<file path="src/rtl/multi_blinker_pkg.sv">
// Shared types and default sizing for the multi-channel blinker.
// Mode and burst-state encodings are common to the top level and every channel.
package multi_blinker_pkg;

    localparam int DEF_CHANNELS  = 4;
    localparam int DEF_CNT_W     = 16;
    localparam int DEF_SHIFT_W   = 4;
    localparam int DEF_BURST_W   = 4;
    localparam int DEF_RST_SHIFT = 7;

    typedef enum logic [1:0] {
        MODE_OFF   = 2'd0,
        MODE_ON    = 2'd1,
        MODE_BLINK = 2'd2,
        MODE_BURST = 2'd3
    } mode_e;

    typedef enum logic [1:0] {
        BST_IDLE   = 2'd0,
        BST_ACTIVE = 2'd1,
        BST_DONE   = 2'd2
    } burst_state_e;

endpackage

</file>
<file path="src/rtl/multi_blinker_channel.sv">
// One blink channel: live config registers, tap/period-boundary logic, burst FSM, output flop.
// Optional per-channel output inversion is built when MULTI_BLINKER_POLARITY_EN is defined.
module blink_channel
    import multi_blinker_pkg::*;
#(
    parameter int CNT_W     = DEF_CNT_W,
    parameter int SHIFT_W   = DEF_SHIFT_W,
    parameter int BURST_W   = DEF_BURST_W,
    parameter int RST_SHIFT = DEF_RST_SHIFT
) (
    input  logic               clk,
    input  logic               rst_n,
    input  logic [CNT_W-1:0]   count,
    input  logic               apply_req,
    input  mode_e              cfg_mode,
    input  logic [SHIFT_W-1:0] cfg_shift,
    input  logic [CNT_W-1:0]   cfg_phase,
    input  logic [BURST_W-1:0] cfg_burst,
`ifdef MULTI_BLINKER_POLARITY_EN
    input  logic               cfg_invert,
`endif
    output logic               apply_ok,
    output logic               blink_out,
    output logic               burst_done
);

    mode_e              mode_q, mode_d;
    burst_state_e       state_q, state_d;
    logic [SHIFT_W-1:0] shift_q, shift_d;
    logic [CNT_W-1:0]   phase_q, phase_d;
    logic [BURST_W-1:0] rem_q, rem_d;
    logic               tap_prev_q, tap_prev_d;
    logic               out_q, out_d;
    logic               done_q, done_d;
    logic               invert_q, invert_d;

    logic [CNT_W-1:0]   pc;
    logic [SHIFT_W-1:0] eff_shift;
    logic [CNT_W:0]     period_mask;
    logic               tap;
    logic               do_apply;
    logic               raw;

    always_comb begin
        pc = count + phase_q;
        if ({{(32-SHIFT_W){1'b0}}, shift_q} >= 32'(CNT_W)) begin
            eff_shift = SHIFT_W'(CNT_W - 1);
        end else begin
            eff_shift = shift_q;
        end
        tap = pc[eff_shift];
        // One extra bit so the mask for the top tap (all ones) cannot overflow.
        period_mask = ((CNT_W+1)'(2) << eff_shift) - (CNT_W+1)'(1);
        apply_ok = (mode_q == MODE_OFF) || ((pc & period_mask[CNT_W-1:0]) == '0);
        do_apply = apply_req && apply_ok;
    end

    always_comb begin
        mode_d     = mode_q;
        state_d    = state_q;
        shift_d    = shift_q;
        phase_d    = phase_q;
        rem_d      = rem_q;
        invert_d   = invert_q;
        tap_prev_d = tap;
        done_d     = 1'b0;

        if (do_apply) begin
            mode_d     = cfg_mode;
            shift_d    = cfg_shift;
            phase_d    = cfg_phase;
            rem_d      = cfg_burst;
`ifdef MULTI_BLINKER_POLARITY_EN
            invert_d   = cfg_invert;
`endif
            // The new tap may differ from the old one; never count that as a falling edge.
            tap_prev_d = 1'b0;
            if (cfg_mode == MODE_BURST) begin
                state_d = (cfg_burst == '0) ? BST_DONE : BST_ACTIVE;
            end else begin
                state_d = BST_IDLE;
            end
        end else if (state_q == BST_ACTIVE && tap_prev_q && !tap) begin
            if (rem_q == BURST_W'(1)) begin
                rem_d   = '0;
                state_d = BST_DONE;
                done_d  = 1'b1;
            end else begin
                rem_d = rem_q - BURST_W'(1);
            end
        end

        case (mode_q)
            MODE_OFF:   raw = 1'b0;
            MODE_ON:    raw = 1'b1;
            MODE_BLINK: raw = tap;
            default:    raw = (state_q == BST_ACTIVE) ? tap : 1'b0;
        endcase
        out_d = raw ^ invert_q;
    end

    always_ff @(posedge clk or negedge rst_n) begin
        if (!rst_n) begin
            mode_q     <= MODE_OFF;
            state_q    <= BST_IDLE;
            shift_q    <= SHIFT_W'(RST_SHIFT);
            phase_q    <= '0;
            rem_q      <= '0;
            tap_prev_q <= 1'b0;
            out_q      <= 1'b0;
            done_q     <= 1'b0;
            invert_q   <= 1'b0;
        end else begin
            mode_q     <= mode_d;
            state_q    <= state_d;
            shift_q    <= shift_d;
            phase_q    <= phase_d;
            rem_q      <= rem_d;
            tap_prev_q <= tap_prev_d;
            out_q      <= out_d;
            done_q     <= done_d;
            invert_q   <= invert_d;
        end
    end

    assign blink_out  = out_q;
    assign burst_done = done_q;

endmodule

</file>
<file path="src/rtl/multi_blinker.sv">
// Top of the multi-channel blinker: shared counter, single-entry config slot and channel decode.
// Defining MULTI_BLINKER_POLARITY_EN adds the cfg_invert input and per-channel output inversion.
module multi_blinker
    import multi_blinker_pkg::*;
#(
    parameter int CHANNELS  = DEF_CHANNELS,
    parameter int CNT_W     = DEF_CNT_W,
    parameter int SHIFT_W   = DEF_SHIFT_W,
    parameter int BURST_W   = DEF_BURST_W,
    parameter int RST_SHIFT = DEF_RST_SHIFT
) (
    input  logic                clk,
    input  logic                rst_n,
    input  logic                ena,
    input  logic                cfg_valid,
    output logic                cfg_ready,
    input  logic [2:0]          cfg_ch,
    input  logic [1:0]          cfg_mode,
    input  logic [SHIFT_W-1:0]  cfg_shift,
    input  logic [CNT_W-1:0]    cfg_phase,
    input  logic [BURST_W-1:0]  cfg_burst,
`ifdef MULTI_BLINKER_POLARITY_EN
    input  logic                cfg_invert,
`endif
    output logic [CNT_W-1:0]    count,
    output logic [CHANNELS-1:0] blink_out,
    output logic [CHANNELS-1:0] burst_done
);

    logic [CNT_W-1:0]   count_q, count_d;
    logic               pend_vld_q, pend_vld_d;
    logic [2:0]         pend_ch_q, pend_ch_d;
    mode_e              pend_mode_q, pend_mode_d;
    logic [SHIFT_W-1:0] pend_shift_q, pend_shift_d;
    logic [CNT_W-1:0]   pend_phase_q, pend_phase_d;
    logic [BURST_W-1:0] pend_burst_q, pend_burst_d;
    logic               pend_inv_q, pend_inv_d;

    logic [CHANNELS-1:0] apply_req;
    logic [CHANNELS-1:0] apply_ok;
    logic                accept;
    logic                applied;

    always_comb begin
        count_d      = ena ? count_q + CNT_W'(1) : count_q;
        pend_vld_d   = pend_vld_q;
        pend_ch_d    = pend_ch_q;
        pend_mode_d  = pend_mode_q;
        pend_shift_d = pend_shift_q;
        pend_phase_d = pend_phase_q;
        pend_burst_d = pend_burst_q;
        pend_inv_d   = pend_inv_q;

        accept  = cfg_valid && !pend_vld_q;
        applied = |(apply_req & apply_ok);

        if (accept) begin
            // Writes to channels that do not exist are acknowledged but never occupy the slot.
            pend_vld_d   = ({29'd0, cfg_ch} < 32'(CHANNELS));
            pend_ch_d    = cfg_ch;
            pend_mode_d  = mode_e'(cfg_mode);
            pend_shift_d = cfg_shift;
            pend_phase_d = cfg_phase;
            pend_burst_d = cfg_burst;
`ifdef MULTI_BLINKER_POLARITY_EN
            pend_inv_d   = cfg_invert;
`endif
        end else if (applied) begin
            pend_vld_d = 1'b0;
        end
    end

    always_ff @(posedge clk or negedge rst_n) begin
        if (!rst_n) begin
            count_q      <= '0;
            pend_vld_q   <= 1'b0;
            pend_ch_q    <= '0;
            pend_mode_q  <= MODE_OFF;
            pend_shift_q <= '0;
            pend_phase_q <= '0;
            pend_burst_q <= '0;
            pend_inv_q   <= 1'b0;
        end else begin
            count_q      <= count_d;
            pend_vld_q   <= pend_vld_d;
            pend_ch_q    <= pend_ch_d;
            pend_mode_q  <= pend_mode_d;
            pend_shift_q <= pend_shift_d;
            pend_phase_q <= pend_phase_d;
            pend_burst_q <= pend_burst_d;
            pend_inv_q   <= pend_inv_d;
        end
    end

    for (genvar i = 0; i < CHANNELS; i++) begin : g_ch
        assign apply_req[i] = pend_vld_q && (pend_ch_q == 3'(i));

        blink_channel #(
            .CNT_W     (CNT_W),
            .SHIFT_W   (SHIFT_W),
            .BURST_W   (BURST_W),
            .RST_SHIFT (RST_SHIFT)
        ) u_ch (
            .clk        (clk),
            .rst_n      (rst_n),
            .count      (count_q),
            .apply_req  (apply_req[i]),
            .cfg_mode   (pend_mode_q),
            .cfg_shift  (pend_shift_q),
            .cfg_phase  (pend_phase_q),
            .cfg_burst  (pend_burst_q),
`ifdef MULTI_BLINKER_POLARITY_EN
            .cfg_invert (pend_inv_q),
`endif
            .apply_ok   (apply_ok[i]),
            .blink_out  (blink_out[i]),
            .burst_done (burst_done[i])
        );
    end

    assign cfg_ready = !pend_vld_q;
    assign count     = count_q;

endmodule

</file>
<file path="config.mk">
export PLATFORM = ihp-sg13g2
export DESIGN_NAME = multi_blinker
export DESIGN_NICKNAME = d
export VERILOG_FILES = /design/src/rtl/multi_blinker_pkg.sv /design/src/rtl/multi_blinker_channel.sv /design/src/rtl/multi_blinker.sv
export SDC_FILE = /design/constraint.sdc
export NUM_CORES = 1
export LEC_CHECK = 0
export BUFFER_PORTS_ARGS = -buffer_cell sg13g2_buf_1
export CAP_MARGIN = 10
export CELL_PAD_IN_SITES_DETAIL_PLACEMENT = 1
export CELL_PAD_IN_SITES_GLOBAL_PLACEMENT = 1
export CORE_ASPECT_RATIO = 0.8
export CORE_MARGIN = 22
export CORE_UTILIZATION = 45
export CTS_BUF_LIST = sg13g2_buf_4 sg13g2_buf_8 sg13g2_buf_16
export DETAILED_ROUTE_END_ITERATION = 8
export GPL_TIMING_DRIVEN = 0
export PLACE_DENSITY_LB_ADDON = 0.1
export SYNTH_ARGS = -nofsm -noshare
export SYNTH_HDL_FRONTEND = slang
export SYNTH_SLANG_ARGS = --single-unit
</file>
<file path="constraint.sdc">
create_clock -name clk -period 3.1 [get_ports clk]
set_input_delay 0.465 -clock clk [delete_from_list [all_inputs] [get_ports clk]]
set_output_delay 0.465 -clock clk [all_outputs]
set_load 0.02 [all_outputs]
</file>
<file path="ihp-sg13g2_excerpts/config.mk">
# Excerpt of ihp-sg13g2/config.mk
# A value set with ?= is a default, which the design's own settings replace.
export DONT_USE_CELLS += \
sg13g2_lgcp_1 \
sg13g2_sighold \
sg13g2_slgcp_1 \
sg13g2_dfrbp_2
export IO_PLACER_V ?= Metal2
export IO_PLACER_H ?= Metal3
export MIN_ROUTING_LAYER    ?= Metal2
export MAX_ROUTING_LAYER    ?= Metal5
</file>
<file path="ihp-sg13g2_excerpts/tech.lef">
# Excerpt of ihp-sg13g2/lef/sg13g2_tech.lef
LAYER Metal1
  TYPE ROUTING ;
  DIRECTION HORIZONTAL ;
  PITCH 0.42 ;
  WIDTH 0.16 ;
END Metal1
LAYER Metal2
  TYPE ROUTING ;
  DIRECTION VERTICAL ;
  PITCH 0.48 ;
  WIDTH 0.20 ;
END Metal2
LAYER Metal3
  TYPE ROUTING ;
  DIRECTION HORIZONTAL ;
  PITCH 0.42 ;
  WIDTH 0.20 ;
END Metal3
LAYER Metal4
  TYPE ROUTING ;
  DIRECTION VERTICAL ;
  PITCH 0.48 ;
  WIDTH 0.20 ;
END Metal4
LAYER Metal5
  TYPE ROUTING ;
  DIRECTION HORIZONTAL ;
  PITCH 0.42 ;
  WIDTH 0.20 ;
END Metal5
# Excerpt of ihp-sg13g2/lef/sg13g2_stdcell.lef
SITE CoreSite
  CLASS CORE ;
  SIZE 0.48 BY 3.78 ;
END CoreSite
</file>
<file path="ihp-sg13g2_excerpts/setRC.tcl">
# Excerpt of ihp-sg13g2/setRC.tcl
# Resistance in kohm and capacitance in pF, per um of wire. Final timing uses extracted values instead.
set_layer_rc -layer Metal2 -resistance 2.53519E-03 -capacitance 1.69121E-04
set_layer_rc -layer Metal3 -resistance 1.54329E-03 -capacitance 1.82832E-04
set_layer_rc -layer Metal4 -resistance 6.31424E-04 -capacitance 1.66454E-04
set_layer_rc -layer Metal5 -resistance 6.84051E-04 -capacitance 8.57431E-05
set_wire_rc -signal -resistance 2.07259E-03 -capacitance 1.73072E-04
set_wire_rc -clock -resistance 2.48603E-03 -capacitance 1.44812E-04
</file>
<file path="ihp-sg13g2_excerpts/cells.lib">
/* Excerpt of the cell library that the flow read, with its values unchanged. It holds, for a
   selection of cell families, the type with the most total area after synthesis (run 1). It also
   covers part of the worst setup path after synthesis (run 1). Some of that path's arcs have their
   delay table, in full. Where several tables fit an arc's edges, the slowest sets its delay; tables
   that set no delay on this path are left out. Everything else is left out. */
/* ihp-sg13g2/lib/sg13g2_stdcell_typ_1p20V_25C.lib */
library (sg13g2_stdcell_typ_1p20V_25C) {
  delay_model : table_lookup;
  capacitive_load_unit (1,pf);
  leakage_power_unit : "1pW";
  time_unit : "1ns";
  voltage_unit : "1V";
  input_threshold_pct_fall : 50;
  input_threshold_pct_rise : 50;
  nom_temperature : 25;
  nom_voltage : 1.2;
  output_threshold_pct_fall : 50;
  output_threshold_pct_rise : 50;
  slew_lower_threshold_pct_fall : 20;
  slew_lower_threshold_pct_rise : 20;
  slew_upper_threshold_pct_fall : 80;
  slew_upper_threshold_pct_rise : 80;
  operating_conditions (sg13g2_stdcell_typ_1p20V_25C) {
    process : 1;
    temperature : 25;
    voltage : 1.2;
  }
  lu_table_template (TIMING_DELAY_7x7ds1) {
    variable_1 : input_net_transition;
    variable_2 : total_output_net_capacitance;
  }
  cell (sg13g2_a221oi_1) {
    area : 14.5152;
    pin (Y) {
      direction : "output";
      function : "!((A1*A2)+(B1*B2)+C1)";
      timing () {
        related_pin : "B1";
        timing_sense : negative_unate;
        timing_type : combinational;
        when : "(A1 * !A2 * B2 * !C1)";
        cell_fall (TIMING_DELAY_7x7ds1) {
          index_1 ("0.0186, 0.0966, 0.174, 0.3294, 0.6408, 1.263, 2.5074");
          index_2 ("0.001, 0.0234, 0.039, 0.0648, 0.108, 0.18, 0.3");
          values ( \
            "0.0456987, 0.140543, 0.204977, 0.311165, 0.488858, 0.783945, 1.27583", \
            "0.0772352, 0.182867, 0.247744, 0.354006, 0.531577, 0.826971, 1.31864", \
            "0.0973099, 0.22022, 0.288454, 0.39594, 0.573366, 0.868583, 1.36089", \
            "0.125271, 0.279726, 0.35872, 0.474954, 0.656384, 0.951571, 1.4426", \
            "0.164035, 0.369101, 0.468489, 0.607673, 0.810948, 1.11896, 1.61198", \
            "0.214233, 0.495308, 0.626451, 0.807252, 1.05676, 1.41303, 1.94152", \
            "0.276867, 0.662791, 0.844992, 1.08689, 1.41815, 1.86809, 2.49803" \
          );
        }
      }
    }
    pin (A1) {
      direction : "input";
      capacitance : 0.00296655;
    }
    pin (A2) {
      direction : "input";
      capacitance : 0.00300247;
    }
    pin (B1) {
      direction : "input";
      capacitance : 0.00292453;
    }
    pin (B2) {
      direction : "input";
      capacitance : 0.00302059;
    }
    pin (C1) {
      direction : "input";
      capacitance : 0.0028559;
    }
  }
  cell (sg13g2_dfrbpq_1) {
    area : 48.9888;
    cell_leakage_power : 510.516;
    pin (Q) {
      direction : "output";
      function : "IQ";
    }
    pin (CLK) {
      direction : "input";
      capacitance : 0.00276968;
    }
    pin (D) {
      direction : "input";
      capacitance : 0.00141962;
    }
    pin (RESET_B) {
      direction : "input";
      capacitance : 0.00508666;
    }
    ff (IQ,IQN) {
      clear : "RESET_B'";
      clocked_on : "CLK";
      next_state : "D";
    }
  }
  cell (sg13g2_mux2_1) {
    area : 18.144;
    cell_leakage_power : 246.339;
    pin (X) {
      direction : "output";
      function : "(!S*A0)+(S*A1)";
    }
    pin (A0) {
      direction : "input";
      capacitance : 0.00278055;
    }
    pin (A1) {
      direction : "input";
      capacitance : 0.00288461;
    }
    pin (S) {
      direction : "input";
      capacitance : 0.00505031;
    }
  }
  cell (sg13g2_nand2_2) {
    area : 10.8864;
    pin (Y) {
      direction : "output";
      function : "!(A*B)";
      timing () {
        related_pin : "A";
        timing_sense : negative_unate;
        timing_type : combinational;
        cell_rise (TIMING_DELAY_7x7ds1) {
          index_1 ("0.0186, 0.0966, 0.174, 0.3294, 0.6408, 1.263, 2.5074");
          index_2 ("0.001, 0.0468, 0.078, 0.1296, 0.216, 0.36, 0.6");
          values ( \
            "0.0204448, 0.0866931, 0.130066, 0.201709, 0.321519, 0.521535, 0.854174", \
            "0.0389719, 0.129352, 0.17423, 0.246253, 0.366263, 0.566894, 0.898911", \
            "0.0479238, 0.162963, 0.213153, 0.287989, 0.408361, 0.608127, 0.94122", \
            "0.0586559, 0.215349, 0.278572, 0.365618, 0.493871, 0.696396, 1.0294", \
            "0.0700427, 0.290943, 0.376267, 0.490198, 0.644725, 0.866484, 1.20814", \
            "0.0791267, 0.387389, 0.510154, 0.665455, 0.870482, 1.14542, 1.53377", \
            "0.0791996, 0.503868, 0.678895, 0.90381, 1.19155, 1.56492, 2.05927" \
          );
        }
      }
    }
    pin (A) {
      direction : "input";
      capacitance : 0.00559162;
    }
    pin (B) {
      direction : "input";
      capacitance : 0.00571313;
    }
  }
  cell (sg13g2_o21ai_1) {
    area : 9.072;
    cell_leakage_power : 126.64;
    pin (Y) {
      direction : "output";
      function : "!((A1+A2)*B1)";
    }
    pin (A1) {
      direction : "input";
      capacitance : 0.00337155;
    }
    pin (A2) {
      direction : "input";
      capacitance : 0.0033406;
    }
    pin (B1) {
      direction : "input";
      capacitance : 0.00320963;
    }
  }
  cell (sg13g2_xnor2_1) {
    area : 14.5152;
    cell_leakage_power : 194.767;
    pin (Y) {
      direction : "output";
      function : "!(A^B)";
    }
    pin (A) {
      direction : "input";
      capacitance : 0.00562179;
    }
    pin (B) {
      direction : "input";
      capacitance : 0.00508831;
    }
  }
}
</file>
-- After elaboration in Yosys (flattened, before gate mapping)
Index checks and enable logic that the tools add are counted.
- flip-flop bits (word level): 170
- bits in latches: 0
- RAM bits: 0
- bits in read-only memories: 0
- input port bits: 33
- word-level logic and storage cells: 196
- memories kept: 0
- $add $sub $neg: 13
- $mul: 0
- div/mod/pow operators: 0
- order comparisons: 5
- equality and inequality tests: 20
- shift-type cells: 4
- multiplexer cells: 60
- bitwise logic cells: 5
- reductions and logical operators: 50
- operator list (cell ; count):
    16-bit adder ; 4
    16-bit AND ; 4
    16-bit zero test ; 4
    2-bit by 4-bit << shifter with 16-bit output (first input constant) ; 4
    16-bit by 2-bit subtractor with 16-bit output (second input constant) ; 4
    4-bit 2-to-1 mux ; 12
    2-bit 2-to-1 mux ; 14
    1-bit 2-to-1 mux ; 26
    4-bit by 5-bit < comparator with 1-bit output (second input constant) ; 4
    2-bit nonzero test ; 9
    1-bit logical AND ; 17
    16-bit by 1-bit adder with 16-bit output (second input constant) ; 1
    1-bit binary-select mux with 4-bit select ; 4
    2-bit by 1-bit == test with 1-bit output (second input constant) ; 8
    4-bit by 1-bit == test with 1-bit output (second input constant) ; 4
    4-bit by 1-bit subtractor with 4-bit output (second input constant) ; 4
    1-bit one-hot mux with 3 select lines ; 4
    2-bit == test (second input constant) ; 5
    2-bit zero test ; 4
    2-bit AND reduction ; 4
    3-bit by 2-bit == test with 1-bit output (second input constant) ; 2
    1-bit zero test ; 5
    4-bit AND ; 1
    4-bit zero test ; 1
    5 further kinds ; 8

-- Logic depth before layout (Yosys ltp)
Gate-level depths: netlist (run 1).
- word-level depth: 9
- mapped depth: 18
- mapped depth without buffers: 11

-- By module
Synthesis (run 1) repeated with hierarchy kept, for this count alone.
- cells, all modules: 1745
- area total of the unflattened synthesis: 25908.5 um^2
- by module, submodules not included (module ; times used ; cells an instance ; area an instance (um^2) ; sequential area each (um^2)):
    blink_channel ; 4 ; 404 ; 5629.8 ; 1518.7
    multi_blinker ; 1 ; 129 ; 3389.3 ; 2253.5

-- Worst setup path before layout (run 1)
OpenSTA, ideal clock, no wires.
- kind: flip-flop to flip-flop
- start point: register count_q[8], in the netlist count[8]
- end point: register g_ch[0].u_ch.shift_q[0]
- library setup time: 0.122 ns
- arrival time: 2.220 ns
- setup slack: 0.758 ns
- cell stages (with the launch flop): 17
- period minus slack after synthesis: 2.342 ns
- path through: dfrbpq_1 buf_16 xor2_1 and3_1 nor2b_2 a221oi_1 buf_4 a221oi_1 buf_4 mux2_1 or3_1 a221oi_1 nand4_1 nand2_2 buf_8 buf_16 mux2_1
- cells in the longest elaborated chain, start to end: 5
- RTL lines (item ; RTL line ; text):
    start, declared ; multi_blinker.sv:30 ; logic [CNT_W-1:0] count_q, count_d;
    start signal, assigned ; multi_blinker.sv:84 ; count_q <= count_d;
    16-bit adder ; multi_blinker_channel.sv:45 ; pc = count + phase_q;
    16-bit AND ; multi_blinker_channel.sv:54 ; apply_ok = (mode_q == MODE_OFF) || ((pc & period_mask[CNT_W-1:0]) == '0);
    16-bit zero test ; multi_blinker_channel.sv:54 ;
    1-bit logical OR ; multi_blinker_channel.sv:54 ;
    1-bit logical AND ; multi_blinker_channel.sv:55 ; do_apply = apply_req && apply_ok;
    end signal, assigned ; multi_blinker_channel.sv:106 ; shift_q <= SHIFT_W'(RST_SHIFT);
    end signal, assigned ; multi_blinker_channel.sv:116 ; shift_q <= shift_d;
    end, declared ; multi_blinker_channel.sv:29 ; logic [SHIFT_W-1:0] shift_q, shift_d;
No other way between the ends.
A chain may end at the register's enable or synchronous reset.

-- Final worst setup path (run 1)
- start point: register count_q[0], in the netlist count[0]
- end point: register g_ch[3].u_ch.phase_q[15]
- cells in the longest elaborated chain, start to end: 5
- RTL lines (item ; RTL line ; text):
    16-bit adder ; multi_blinker_channel.sv:45 ;
    16-bit AND ; multi_blinker_channel.sv:54 ;
    16-bit zero test ; multi_blinker_channel.sv:54 ;
    1-bit logical OR ; multi_blinker_channel.sv:54 ;
    1-bit logical AND ; multi_blinker_channel.sv:55 ;
    end signal, assigned ; multi_blinker_channel.sv:117 ; phase_q <= phase_d;
    end, declared ; multi_blinker_channel.sv:30 ; logic [CNT_W-1:0] phase_q, phase_d;
No other way between the ends.

-- Cells and area after synthesis (run 1), for the excerpt's cell types
- cells by type (cell ; count ; area of all instances (um^2)):
    dfrbpq_1 ; 170 ; 8328.1
    mux2_1 ; 127 ; 2304.3
    xnor2_1 ; 84 ; 1219.3
    o21ai_1 ; 131 ; 1188.4
    a221oi_1 ; 60 ; 870.9
    nand2_2 ; 3 ; 32.7
    types not in the excerpt (31) ; 1220 ; 11536.3
    total ; 1795 ; 25479.9

-- Worst setup path after synthesis (run 1), arc by arc
OpenSTA, ideal clock, no wires.
- kind: flip-flop to flip-flop
- launch clock arrival: 0.0000 ns
- arcs (cell ; timing arc ; edge in and out ; input transition (ns) ; output load (pF) ; cell delay (ns) ; output arrival (ns)):
    dfrbpq_1 ; CLK to Q ; rise to rise ; 0.0000 ; 0.0373 ; 0.2511 ; 0.2511
    buf_16 ; A to X ; rise to rise ; 0.1589 ; 0.0242 ; 0.1180 ; 0.3692
    xor2_1 ; A to X ; rise to rise ; 0.0269 ; 0.0194 ; 0.1858 ; 0.5549
    and3_1 ; B to X ; rise to rise ; 0.1868 ; 0.0058 ; 0.1720 ; 0.7269
    nor2b_2 ; B_N to Y ; rise to rise ; 0.0459 ; 0.0029 ; 0.0975 ; 0.8244
    a221oi_1 ; B1 to Y ; rise to fall ; 0.0334 ; 0.0036 ; 0.0627 ; 0.8871
    buf_4 ; A to X ; fall to fall ; 0.0707 ; 0.0136 ; 0.0963 ; 0.9834
    a221oi_1 ; B1 to Y ; fall to rise ; 0.0273 ; 0.0039 ; 0.1241 ; 1.1075
    buf_4 ; A to X ; rise to rise ; 0.1185 ; 0.0137 ; 0.1315 ; 1.2390
    mux2_1 ; S to X ; rise to fall ; 0.0354 ; 0.0023 ; 0.1497 ; 1.3886
    or3_1 ; C to X ; fall to fall ; 0.0340 ; 0.0030 ; 0.1250 ; 1.5136
    a221oi_1 ; A1 to Y ; fall to rise ; 0.0344 ; 0.0053 ; 0.1507 ; 1.6643
    nand4_1 ; A to Y ; rise to fall ; 0.1365 ; 0.0107 ; 0.1769 ; 1.8413
    nand2_2 ; A to Y ; fall to rise ; 0.1648 ; 0.0087 ; 0.0657 ; 1.9070
    buf_8 ; A to X ; rise to rise ; 0.0537 ; 0.0520 ; 0.0930 ; 2.0000
    buf_16 ; A to X ; rise to rise ; 0.0404 ; 0.0510 ; 0.0764 ; 2.0764
    mux2_1 ; S to X ; rise to fall ; 0.0275 ; 0.0014 ; 0.1437 ; 2.2201
- arrival time: 2.2201 ns
- required time: 2.9777 ns
- setup slack: 0.7576 ns

==> PnR_summary.wiki, run 1 <==
{| class="wikitable"
! Metric !! Value
|-
| Net Count, Synth || ~1,800
|-
| Switching Power || between 5 and 6 mW
|-
| Buffer cell driving the clock tree root || sg13g2_buf_8
|-
| Number of max-fanout violations in the final report || 1
|-
| Worst-case setup slack after placement || -0.639 ns
|-
| #FFs+latches synth || 170
|-
| Final clock skew || 0.0218 ns
|-
| Number of global-route vias before repair || 13,900
|-
| Width of the chip || 310 um
|-
| Vertical die dimension || 257 um
|-
| Slew @ Worst Pin || a little under 0.9 ns
|-
| Startpoint of the lowest-slack hold path || cfg_burst[0]
|-
| Critical-path maximum fanout || 8
|-
| Effective utilization at floorplan || 0.453
|-
| DRC errors left || 0
|-
| Number of inserted diodes || 0
|-
| Growth of design area from synthesis to finish || 13.4%
|-
| Final count of hold timing violations || 0
|-
| H-tree level count || 5
|-
| Count of cell types in the netlist || 37
|-
| Cell total after placement || ~2,000
|-
| Fraction of power consumed by sequential logic || 0.311
|-
| Number of well-tap cells placed || 0
|-
| Antenna Nets Post-Route || 0
|-
| Antenna violations before repair || 0
|-
| Violated checks || max-fanout violations
|-
| Die footprint || 79,600 um2
|-
| Slew headroom || 0.655
|-
| Clock share of power || 0.161
|-
| Share of the yosys chip area belonging to registers || 0.327
|-
| Largest cells by area after synthesis || sg13g2_dfrbpq_1 (33%), sg13g2_mux2_1 (9.0%), sg13g2_xnor2_1 (4.8%)
|-
| Cell depth of the worst hold path || 3
|-
| Number of core rows || 56
|-
| Initial drt markers || between 700 and 800
|-
| Yosys warning total || 1
|-
| Global-route Metal3 utilization || 0.192
|-
| Run status || finished with violations
|-
| Hold WC Path Type || primary input to register
|-
| Sink Count || 170
|-
| Clock transition time at the flip-flop clock pins of the worst setup and hold paths || 0.04 ns
|-
| Post-synthesis instance area || 25,500 um2
|-
| Skew-Pair Late Insertion Delay || 0.39 ns
|-
| Number of cells produced by synthesis || 1,795
|-
| Post-Layout Cell Count || 2,065
|-
| Remaining Overflow, GRT || 0
|-
| Reg-to-Reg End || g_ch[3].u_ch.phase_q[15]
|-
| Metal4 track demand over resource in global routing || 0.00272
|-
| Proportion of layout cells with a drive suffix above 1 || 0.107
|-
| Crit path time final || 2.95 ns
|-
| RR Startpoint || count[0]
|-
| Routing layer with the top usage in global route || Metal2
|-
| Final max-slew violation count || 0
|-
| Final-layout fill cell count || 3,976
|-
| I/O pin count || 58
|-
| Cts hold-fix bufs || 0
|-
| Req. time, crit path || 3.37 ns
|-
| Crit. End Element || register
|-
| Detailed Place HPWL || 57,600 um
|-
| Placer congestion estimate || 0.481
|-
| Avg Cell Area, Syn || 14.2 um2
|-
| Worst hold margin || 0.235 ns
|-
| Detailed Routing Iterations Pass 1 || 5
|-
| List of most frequent post-synthesis cells || sg13g2_dfrbpq_1 (170), sg13g2_nand2_1 (158), sg13g2_buf_1 (157), sg13g2_o21ai_1 (131), sg13g2_nor2_1 (130)
|-
| Inserted Clock Buffers || 49
|-
| Length of routed Metal4 wiring || ~2500 um
|-
| Routed length on Metal3 || 33,100 um
|-
| Startpoint Class || register
|-
| Portion of synthesized cell area occupied by the leading cell type || 0.327
|-
| Pint || 9.03 mW
|-
| Routed WL per cell || 34.8 um
|-
| # setup viols final || 0
|-
| Worst supply voltage drop on vdd || 0.0204 V
|-
| Metal2 wire length || 36,300 um
|-
| Port bufs || 57
|-
| Max-Cap Viols || 0
|-
| Reg2reg path depth || 20
|-
| Total negative setup slack || 0 ns
|-
| Fin crit share || 0.951
|-
| Via density || 6.67
|-
| First-pass GRT wire length || about 110,000 um
|-
| CTS tree || built
|-
| Net Sw Frac || 0.383
|-
| RSZ-0062 raised after global routing || true
|-
| Hold-critical path endpoint || pend_burst_q[0]
|-
| WL final || about 70,000 um
|-
| Classification of the worst setup path || register to register
|-
| Global routing usage summed across all routing layers || 0.116
|-
| Count of nets after finishing || around 2,100
|-
| Top_reg_cell synth || sg13g2_dfrbpq_1
|-
| Leading area contributor after synthesis || sg13g2_dfrbpq_1
|-
| PnR worst setup slack || 0.152 ns
|-
| Maximum buffer depth of the clock tree || 3
|-
| Largest net degree at the start of global routing || 17
|-
| Overall via count from detail_route || roughly 14,000
|-
| Origin of the worst setup path || count[0]
|-
| Cell area power density || ~510 nW/um2
|-
| Combinational Power Share || 0.527
|-
| Highest clock rate || 339 MHz
|-
| Core Box Area || 56,300 um2
|-
| Cell with the most instances after synthesis || sg13g2_dfrbpq_1
|-
| Worst path arrival time || approximately 3.2 ns
|-
| Metal2 track demand over resource in global routing || 0.279
|-
| Internal reg-to-reg setup slack || 0.15 ns
|-
| Leak pwr || 1680 nW
|}
==> per-stage QoR <==
stage                     instance area (um2)  utilization  power (mW)
final                                   28900        0.513        14.6
after global routing                    28900        0.513        15.5
after CTS                               28400        0.505        14.4
after detailed placement                26700        0.474        11.9
after global placement                  25900        0.460        11.6
after floorplan                         25500            -        9.81
==> flip-flops by register name, summed over array words and instances (netlist names) <==
name / cells
pend_burst_q: 4
g_ch.u_ch.rem_q: 16
pend_ch_q: 3
g_ch.u_ch.burst_done: 4
count: 16
g_ch.u_ch.blink_out: 4
g_ch.u_ch.eff_shift: 16
g_ch.u_ch.mode_q: 8
pend_phase_q: 16
pend_vld_q: 1
pend_shift_q: 4
g_ch.u_ch.phase_q: 64
g_ch.u_ch.tap_prev_q: 4
pend_mode_q: 2
g_ch.u_ch.state_q: 8
==> power by group through the flow <==
| stage | logic [mW] | registers [mW] | clock network [mW] |
|---|---|---|---|
| after global routing | 8.43 | 4.62 | 2.47 |
| after CTS | 7.48 | 4.56 | 2.36 |
| after detailed placement | 7.36 | 4.59 | 0 |
| after floorplan | 5.27 | 4.53 | 0 |
| final | 7.72 | 4.56 | 2.36 |
| after global placement | 6.99 | 4.61 | 0 |
==> worst max-delay path, cell delays in order, from the launching register on <==
cell and delay (ns):
sg13g2_dfrbpq_1 0.18, sg13g2_buf_4 0.13, sg13g2_buf_8 0.09, sg13g2_buf_4 0.11, sg13g2_a21o_1 0.14, sg13g2_buf_1 0.08, sg13g2_a221oi_1 0.06, sg13g2_buf_2 0.12
sg13g2_nor4_2 0.28, sg13g2_buf_1 0.13, sg13g2_nor3_1 0.05, sg13g2_o21ai_1 0.19, sg13g2_xnor2_1 0.15, sg13g2_nand3b_1 0.07, sg13g2_nand4_1 0.16, sg13g2_o21ai_1 0.13
sg13g2_buf_2 0.11, sg13g2_buf_8 0.08, sg13g2_buf_2 0.08, sg13g2_buf_1 0.24, sg13g2_mux2_1 0.22
==> routing by layer <==
layer	share of wire	vias to the layer above
Metal5	0.00057	-
Metal3	0.46	410
Metal1	-	6816
Metal2	0.50	6535
Metal4	0.034	11
==> how the worst max path moves through the flow <==
stage / to / slack [ns] / cells past startpoint
3_3_place_gp: count[4] / -1.94 / 1
2_1_floorplan: g_ch[0].u_ch.eff_shift[0] / 0.76 / 16
3_5_place_dp: g_ch[3].u_ch.state_q[1] / -0.64 / 21
6_report: g_ch[3].u_ch.phase_q[15] / 0.15 / 20
5_1_grt: g_ch[3].u_ch.phase_q[6] / -0.02 / 20
4_1_cts: g_ch[1].u_ch.phase_q[8] / 0.02 / 20
==> cell usage in the layout, fill, tap and decap left out, drive strengths merged <==
cell type and n:
nor3 50, nand3b 16, or3 18, and3 15
nand4 24, xor2 52, nand2b 38, mux2 127
xnor2 84, nand3 53, inv 71, dfrbpq 170
nor4 31, and2 38, a221oi 60, or2 43
and4 10, nor2 136, a21oi 100, nand2 161
o21ai 131, nor2b 18, a21o 48, buf 517
or4 11, mux4 3, a22oi 40
==> kinds of logic after synthesis <==
group | share of synthesized area
xor+xnor | 0.0775
flops | 0.327
compound gates | 0.157
mux | 0.0949
buf+inv | 0.111
simple gates | 0.232
==> final cells by class <==
class                           instances  area [um2]  area share
Buffer                                257        2510      0.0870
Clock buffer                           49        1500      0.0521
Clock inverter                         10        54.4     0.00188
Inverter                               61         334      0.0116
Multi-Input combinational cell       1307       14400       0.498
Sequential cell                       170        8330       0.288
Timing Repair Buffer                  211        1770      0.0614
==> what timing repair did <==
item / in CTS / in global routing
setup endpoints to repair: 109 / 89
pin swaps: 4 / 27
endpoints found under the hold margin: 0 / 0
gates cloned: 0 / 0
setup buffers: 11 / 35
gates resized for setup: 41 / 37
Note: power is estimated with default switching activity, not from simulation.
==> run 2, diff against run 1 <==
--- a/config.mk
+++ b/config.mk
@@ -16,6 +16,7 @@
 export DETAILED_ROUTE_END_ITERATION = 8
 export GPL_TIMING_DRIVEN = 0
 export PLACE_DENSITY_LB_ADDON = 0.1
+export RECOVER_POWER = 100
 export SYNTH_ARGS = -nofsm -noshare
 export SYNTH_HDL_FRONTEND = slang
 export SYNTH_SLANG_ARGS = --single-unit
==> PnR_summary.wiki, run 2 (synthesized netlist as in run 1, its figures left out) <==
{| class="wikitable"
! Metric !! Value
|-
| Fin crit share || 0.951 (about the same)
|-
| Number of flip-flops in the largest register || 64 (unchanged)
|-
| Routed WL per cell || 34.8 um (about the same)
|-
| Antenna violations before repair || 0 (unchanged)
|-
| Crit. End Element || register
|-
| Number of inserted diodes || 0 (unchanged)
|-
| Via density || 6.68 (+0.20%)
|-
| Inserted Clock Buffers || 49 (unchanged)
|-
| Violated checks || max-fanout violations
|-
| Detailed Routing Iterations Pass 1 || 5 (unchanged)
|-
| Total negative setup slack || 0 ns (unchanged)
|-
| WL final || 71,800 um (about the same)
|-
| Number of max-fanout violations in the final report || 1 (unchanged)
|-
| Final-layout fill cell count || 3,977 (+0.025%)
|-
| Slew @ Worst Pin || 0.865 ns (+0.000136 ns)
|-
| Antenna Nets Post-Route || 0 (unchanged)
|-
| Hold WC Path Type || primary input to register
|-
| Final max-slew violation count || 0 (unchanged)
|-
| Core Box Area || 56,300 um2 (unchanged)
|-
| Final Total Pwr || 14.6 mW (-0.11%)
|-
| Startpoint Class || register
|-
| Worst hold margin || 0.235 ns (-0.000220 ns)
|-
| Clock transition time at the flip-flop clock pins of the worst setup and hold paths || 0.04 ns (about the same)
|-
| Proportion of layout cells with a drive suffix above 1 || 0.107 (-0.000484)
|-
| Highest clock rate || 339 MHz (about the same)
|-
| DRC errors left || 0 (unchanged)
|-
| # setup viols final || 0 (unchanged)
|-
| H-tree level count || 5 (unchanged)
|-
| Number of core rows || 56 (unchanged)
|-
| Width of the chip || 310 um (unchanged)
|-
| PnR worst setup slack || 0.151 ns (-0.00148 ns)
|-
| Worst supply voltage drop on vdd || 0.0204 V (about the same)
|-
| I/O pin count || 58 (unchanged)
|-
| Max-Cap Viols || 0 (unchanged)
|-
| Area occupied by registers || 8330 um2 (unchanged)
|-
| Post-route cell area || 28,900 um2 (about the same)
|-
| Top register by number of flip-flops || g_ch.u_ch.phase_q
|-
| Vertical die dimension || 257 um (unchanged)
|-
| Placer congestion estimate || 0.481 (unchanged)
|-
| Multi-input logic area || 14,400 um2 (unchanged)
|-
| Sink Count || 170 (unchanged)
|-
| Port bufs || 57 (unchanged)
|-
| Largest net degree at the start of global routing || 17 (unchanged)
|-
| RSZ-0062 raised after global routing || true
|-
| Global routing usage summed across all routing layers || 0.116 (unchanged)
|-
| Worst path arrival time || 3.22 ns (about the same)
|-
| Number of well-tap cells placed || 0 (unchanged)
|-
| Req. time, crit path || 3.37 ns (about the same)
|-
| Overall via count from detail_route || 13,800 (+0.20%)
|-
| Final clock skew || 0.0218 ns (+0.0000104 ns)
|-
| Leak pwr || 1680 nW (about the same)
|-
| Skew-Pair Late Insertion Delay || 0.39 ns (about the same)
|-
| DP Area || 26,700 um2 (unchanged)
|-
| Post-Layout Cell Count || 2,065 (unchanged)
|-
| Worst-case setup slack after placement || -0.639 ns (unchanged)
|-
| Classification of the worst setup path || register to register
|-
| Crit path time final || 2.95 ns (+0.00148 ns)
|-
| Cell total after placement || 1,960 (unchanged)
|-
| Growth of design area from synthesis to finish || 13.3% (about the same)
|-
| Run status || finished with violations
|-
| First-pass GRT wire length || 105,000 um (unchanged)
|-
| Commonest non-fill, non-tap cells in the layout || sg13g2_buf_1 (323), sg13g2_dfrbpq_1 (170), sg13g2_nand2_1 (156)
|-
| Number of global-route vias before repair || 13,900 (unchanged)
|-
| Slew headroom || 0.655 (about the same)
|-
| Critical-path maximum fanout || 8 (unchanged)
|-
| Cell area power density || 507 nW/um2 (about the same)
|-
| Effective utilization at floorplan || 0.453 (unchanged)
|-
| Post-layout utilization of the core || 0.513 (about the same)
|-
| CTS tree || built
|-
| Buffer cell driving the clock tree root || sg13g2_buf_8
|-
| Most common cell after layout, fill and taps aside || sg13g2_buf_1
|-
| Maximum buffer depth of the clock tree || 3 (unchanged)
|-
| Count of nets after finishing || 2,090 (unchanged)
|-
| Die footprint || 79,600 um2 (unchanged)
|-
| Detailed Place HPWL || 57,600 um (unchanged)
|-
| Initial drt markers || 796 (+0.51%)
|-
| Remaining Overflow, GRT || 0 (unchanged)
|-
| Final count of hold timing violations || 0 (unchanged)
|}
==> run 2: changes by cell type in the layout (fill, tap and decap cells not counted) <==
cell | before | now
sg13g2_buf_1 | 322 | 323
sg13g2_buf_4 | 43 | 42
==> run 2: worst paths after layout <==
check / start / to / slack [ns] / depth (start not counted)
max: count[0] / g_ch[3].u_ch.phase_q[15] / 0.15 / 20
min: cfg_burst[0] / pend_burst_q[0] / 0.24 / 3
max reg2reg: count[0] / g_ch[3].u_ch.phase_q[15] / 0.15 / 20
min reg2reg: g_ch[3].u_ch.mode_q[1] / g_ch[3].u_ch.blink_out / 0.29 / 1
max in group asynchronous: rst_n / pend_phase_q[1] / 1.37 / 7
min in group asynchronous: rst_n / g_ch[2].u_ch.phase_q[8] / 0.72 / 3
==> run 2: cell type report <==
| cell class | count | share of cell area |
|---|---|---|
| Multi-Input combinational cell | 1307 | 0.498 |
| Clock inverter | 10 | 0.00188 |
| Clock buffer | 49 | 0.0521 |
| Sequential cell | 170 | 0.288 |
| Buffer | 257 | 0.0868 |
| Inverter | 61 | 0.0116 |
| Timing Repair Buffer | 211 | 0.0614 |
==> run 2: critical path, stage by stage, from the launching register on <==
cell             delay (ns)
sg13g2_dfrbpq_1        0.18
sg13g2_buf_4           0.13
sg13g2_buf_8           0.09
sg13g2_buf_4           0.11
sg13g2_a21o_1          0.14
sg13g2_buf_1           0.08
sg13g2_a221oi_1        0.06
sg13g2_buf_2           0.12
sg13g2_nor4_2          0.28
sg13g2_buf_1           0.13
sg13g2_nor3_1          0.05
sg13g2_o21ai_1         0.19
sg13g2_xnor2_1         0.15
sg13g2_nand3b_1        0.07
sg13g2_nand4_1         0.16
sg13g2_o21ai_1         0.13
sg13g2_buf_2           0.11
sg13g2_buf_8           0.08
sg13g2_buf_2           0.09
sg13g2_buf_1           0.24
sg13g2_mux2_1          0.22
==> run 2: power breakdown <==
part	total (mW)	internal, mW	switching [mW]
sequential	4.56	4.32	0.245
clock	2.36	1.54	0.816
combinational	7.71	3.16	4.55
total	14.6	9.02	5.61
==> run 2: layer usage <==
layer   wire length [um]  global-route usage  share of wire  vias to the layer above
Metal1                 -                   -              -                     6816
Metal4              2530             0.00272          0.035                        9
Metal5                27                   0        0.00038                        -
Metal3             33100               0.192           0.46                      413
Metal2             36200               0.279           0.50                     6561
==> run 2: repair_timing <==
action / CTS / global route
pin swaps: 4 / 27
hold buffers: 0 / 0
endpoints found under the setup margin: 109 / 89
setup buffers: 11 / 35
resized for setup: 41 / 37
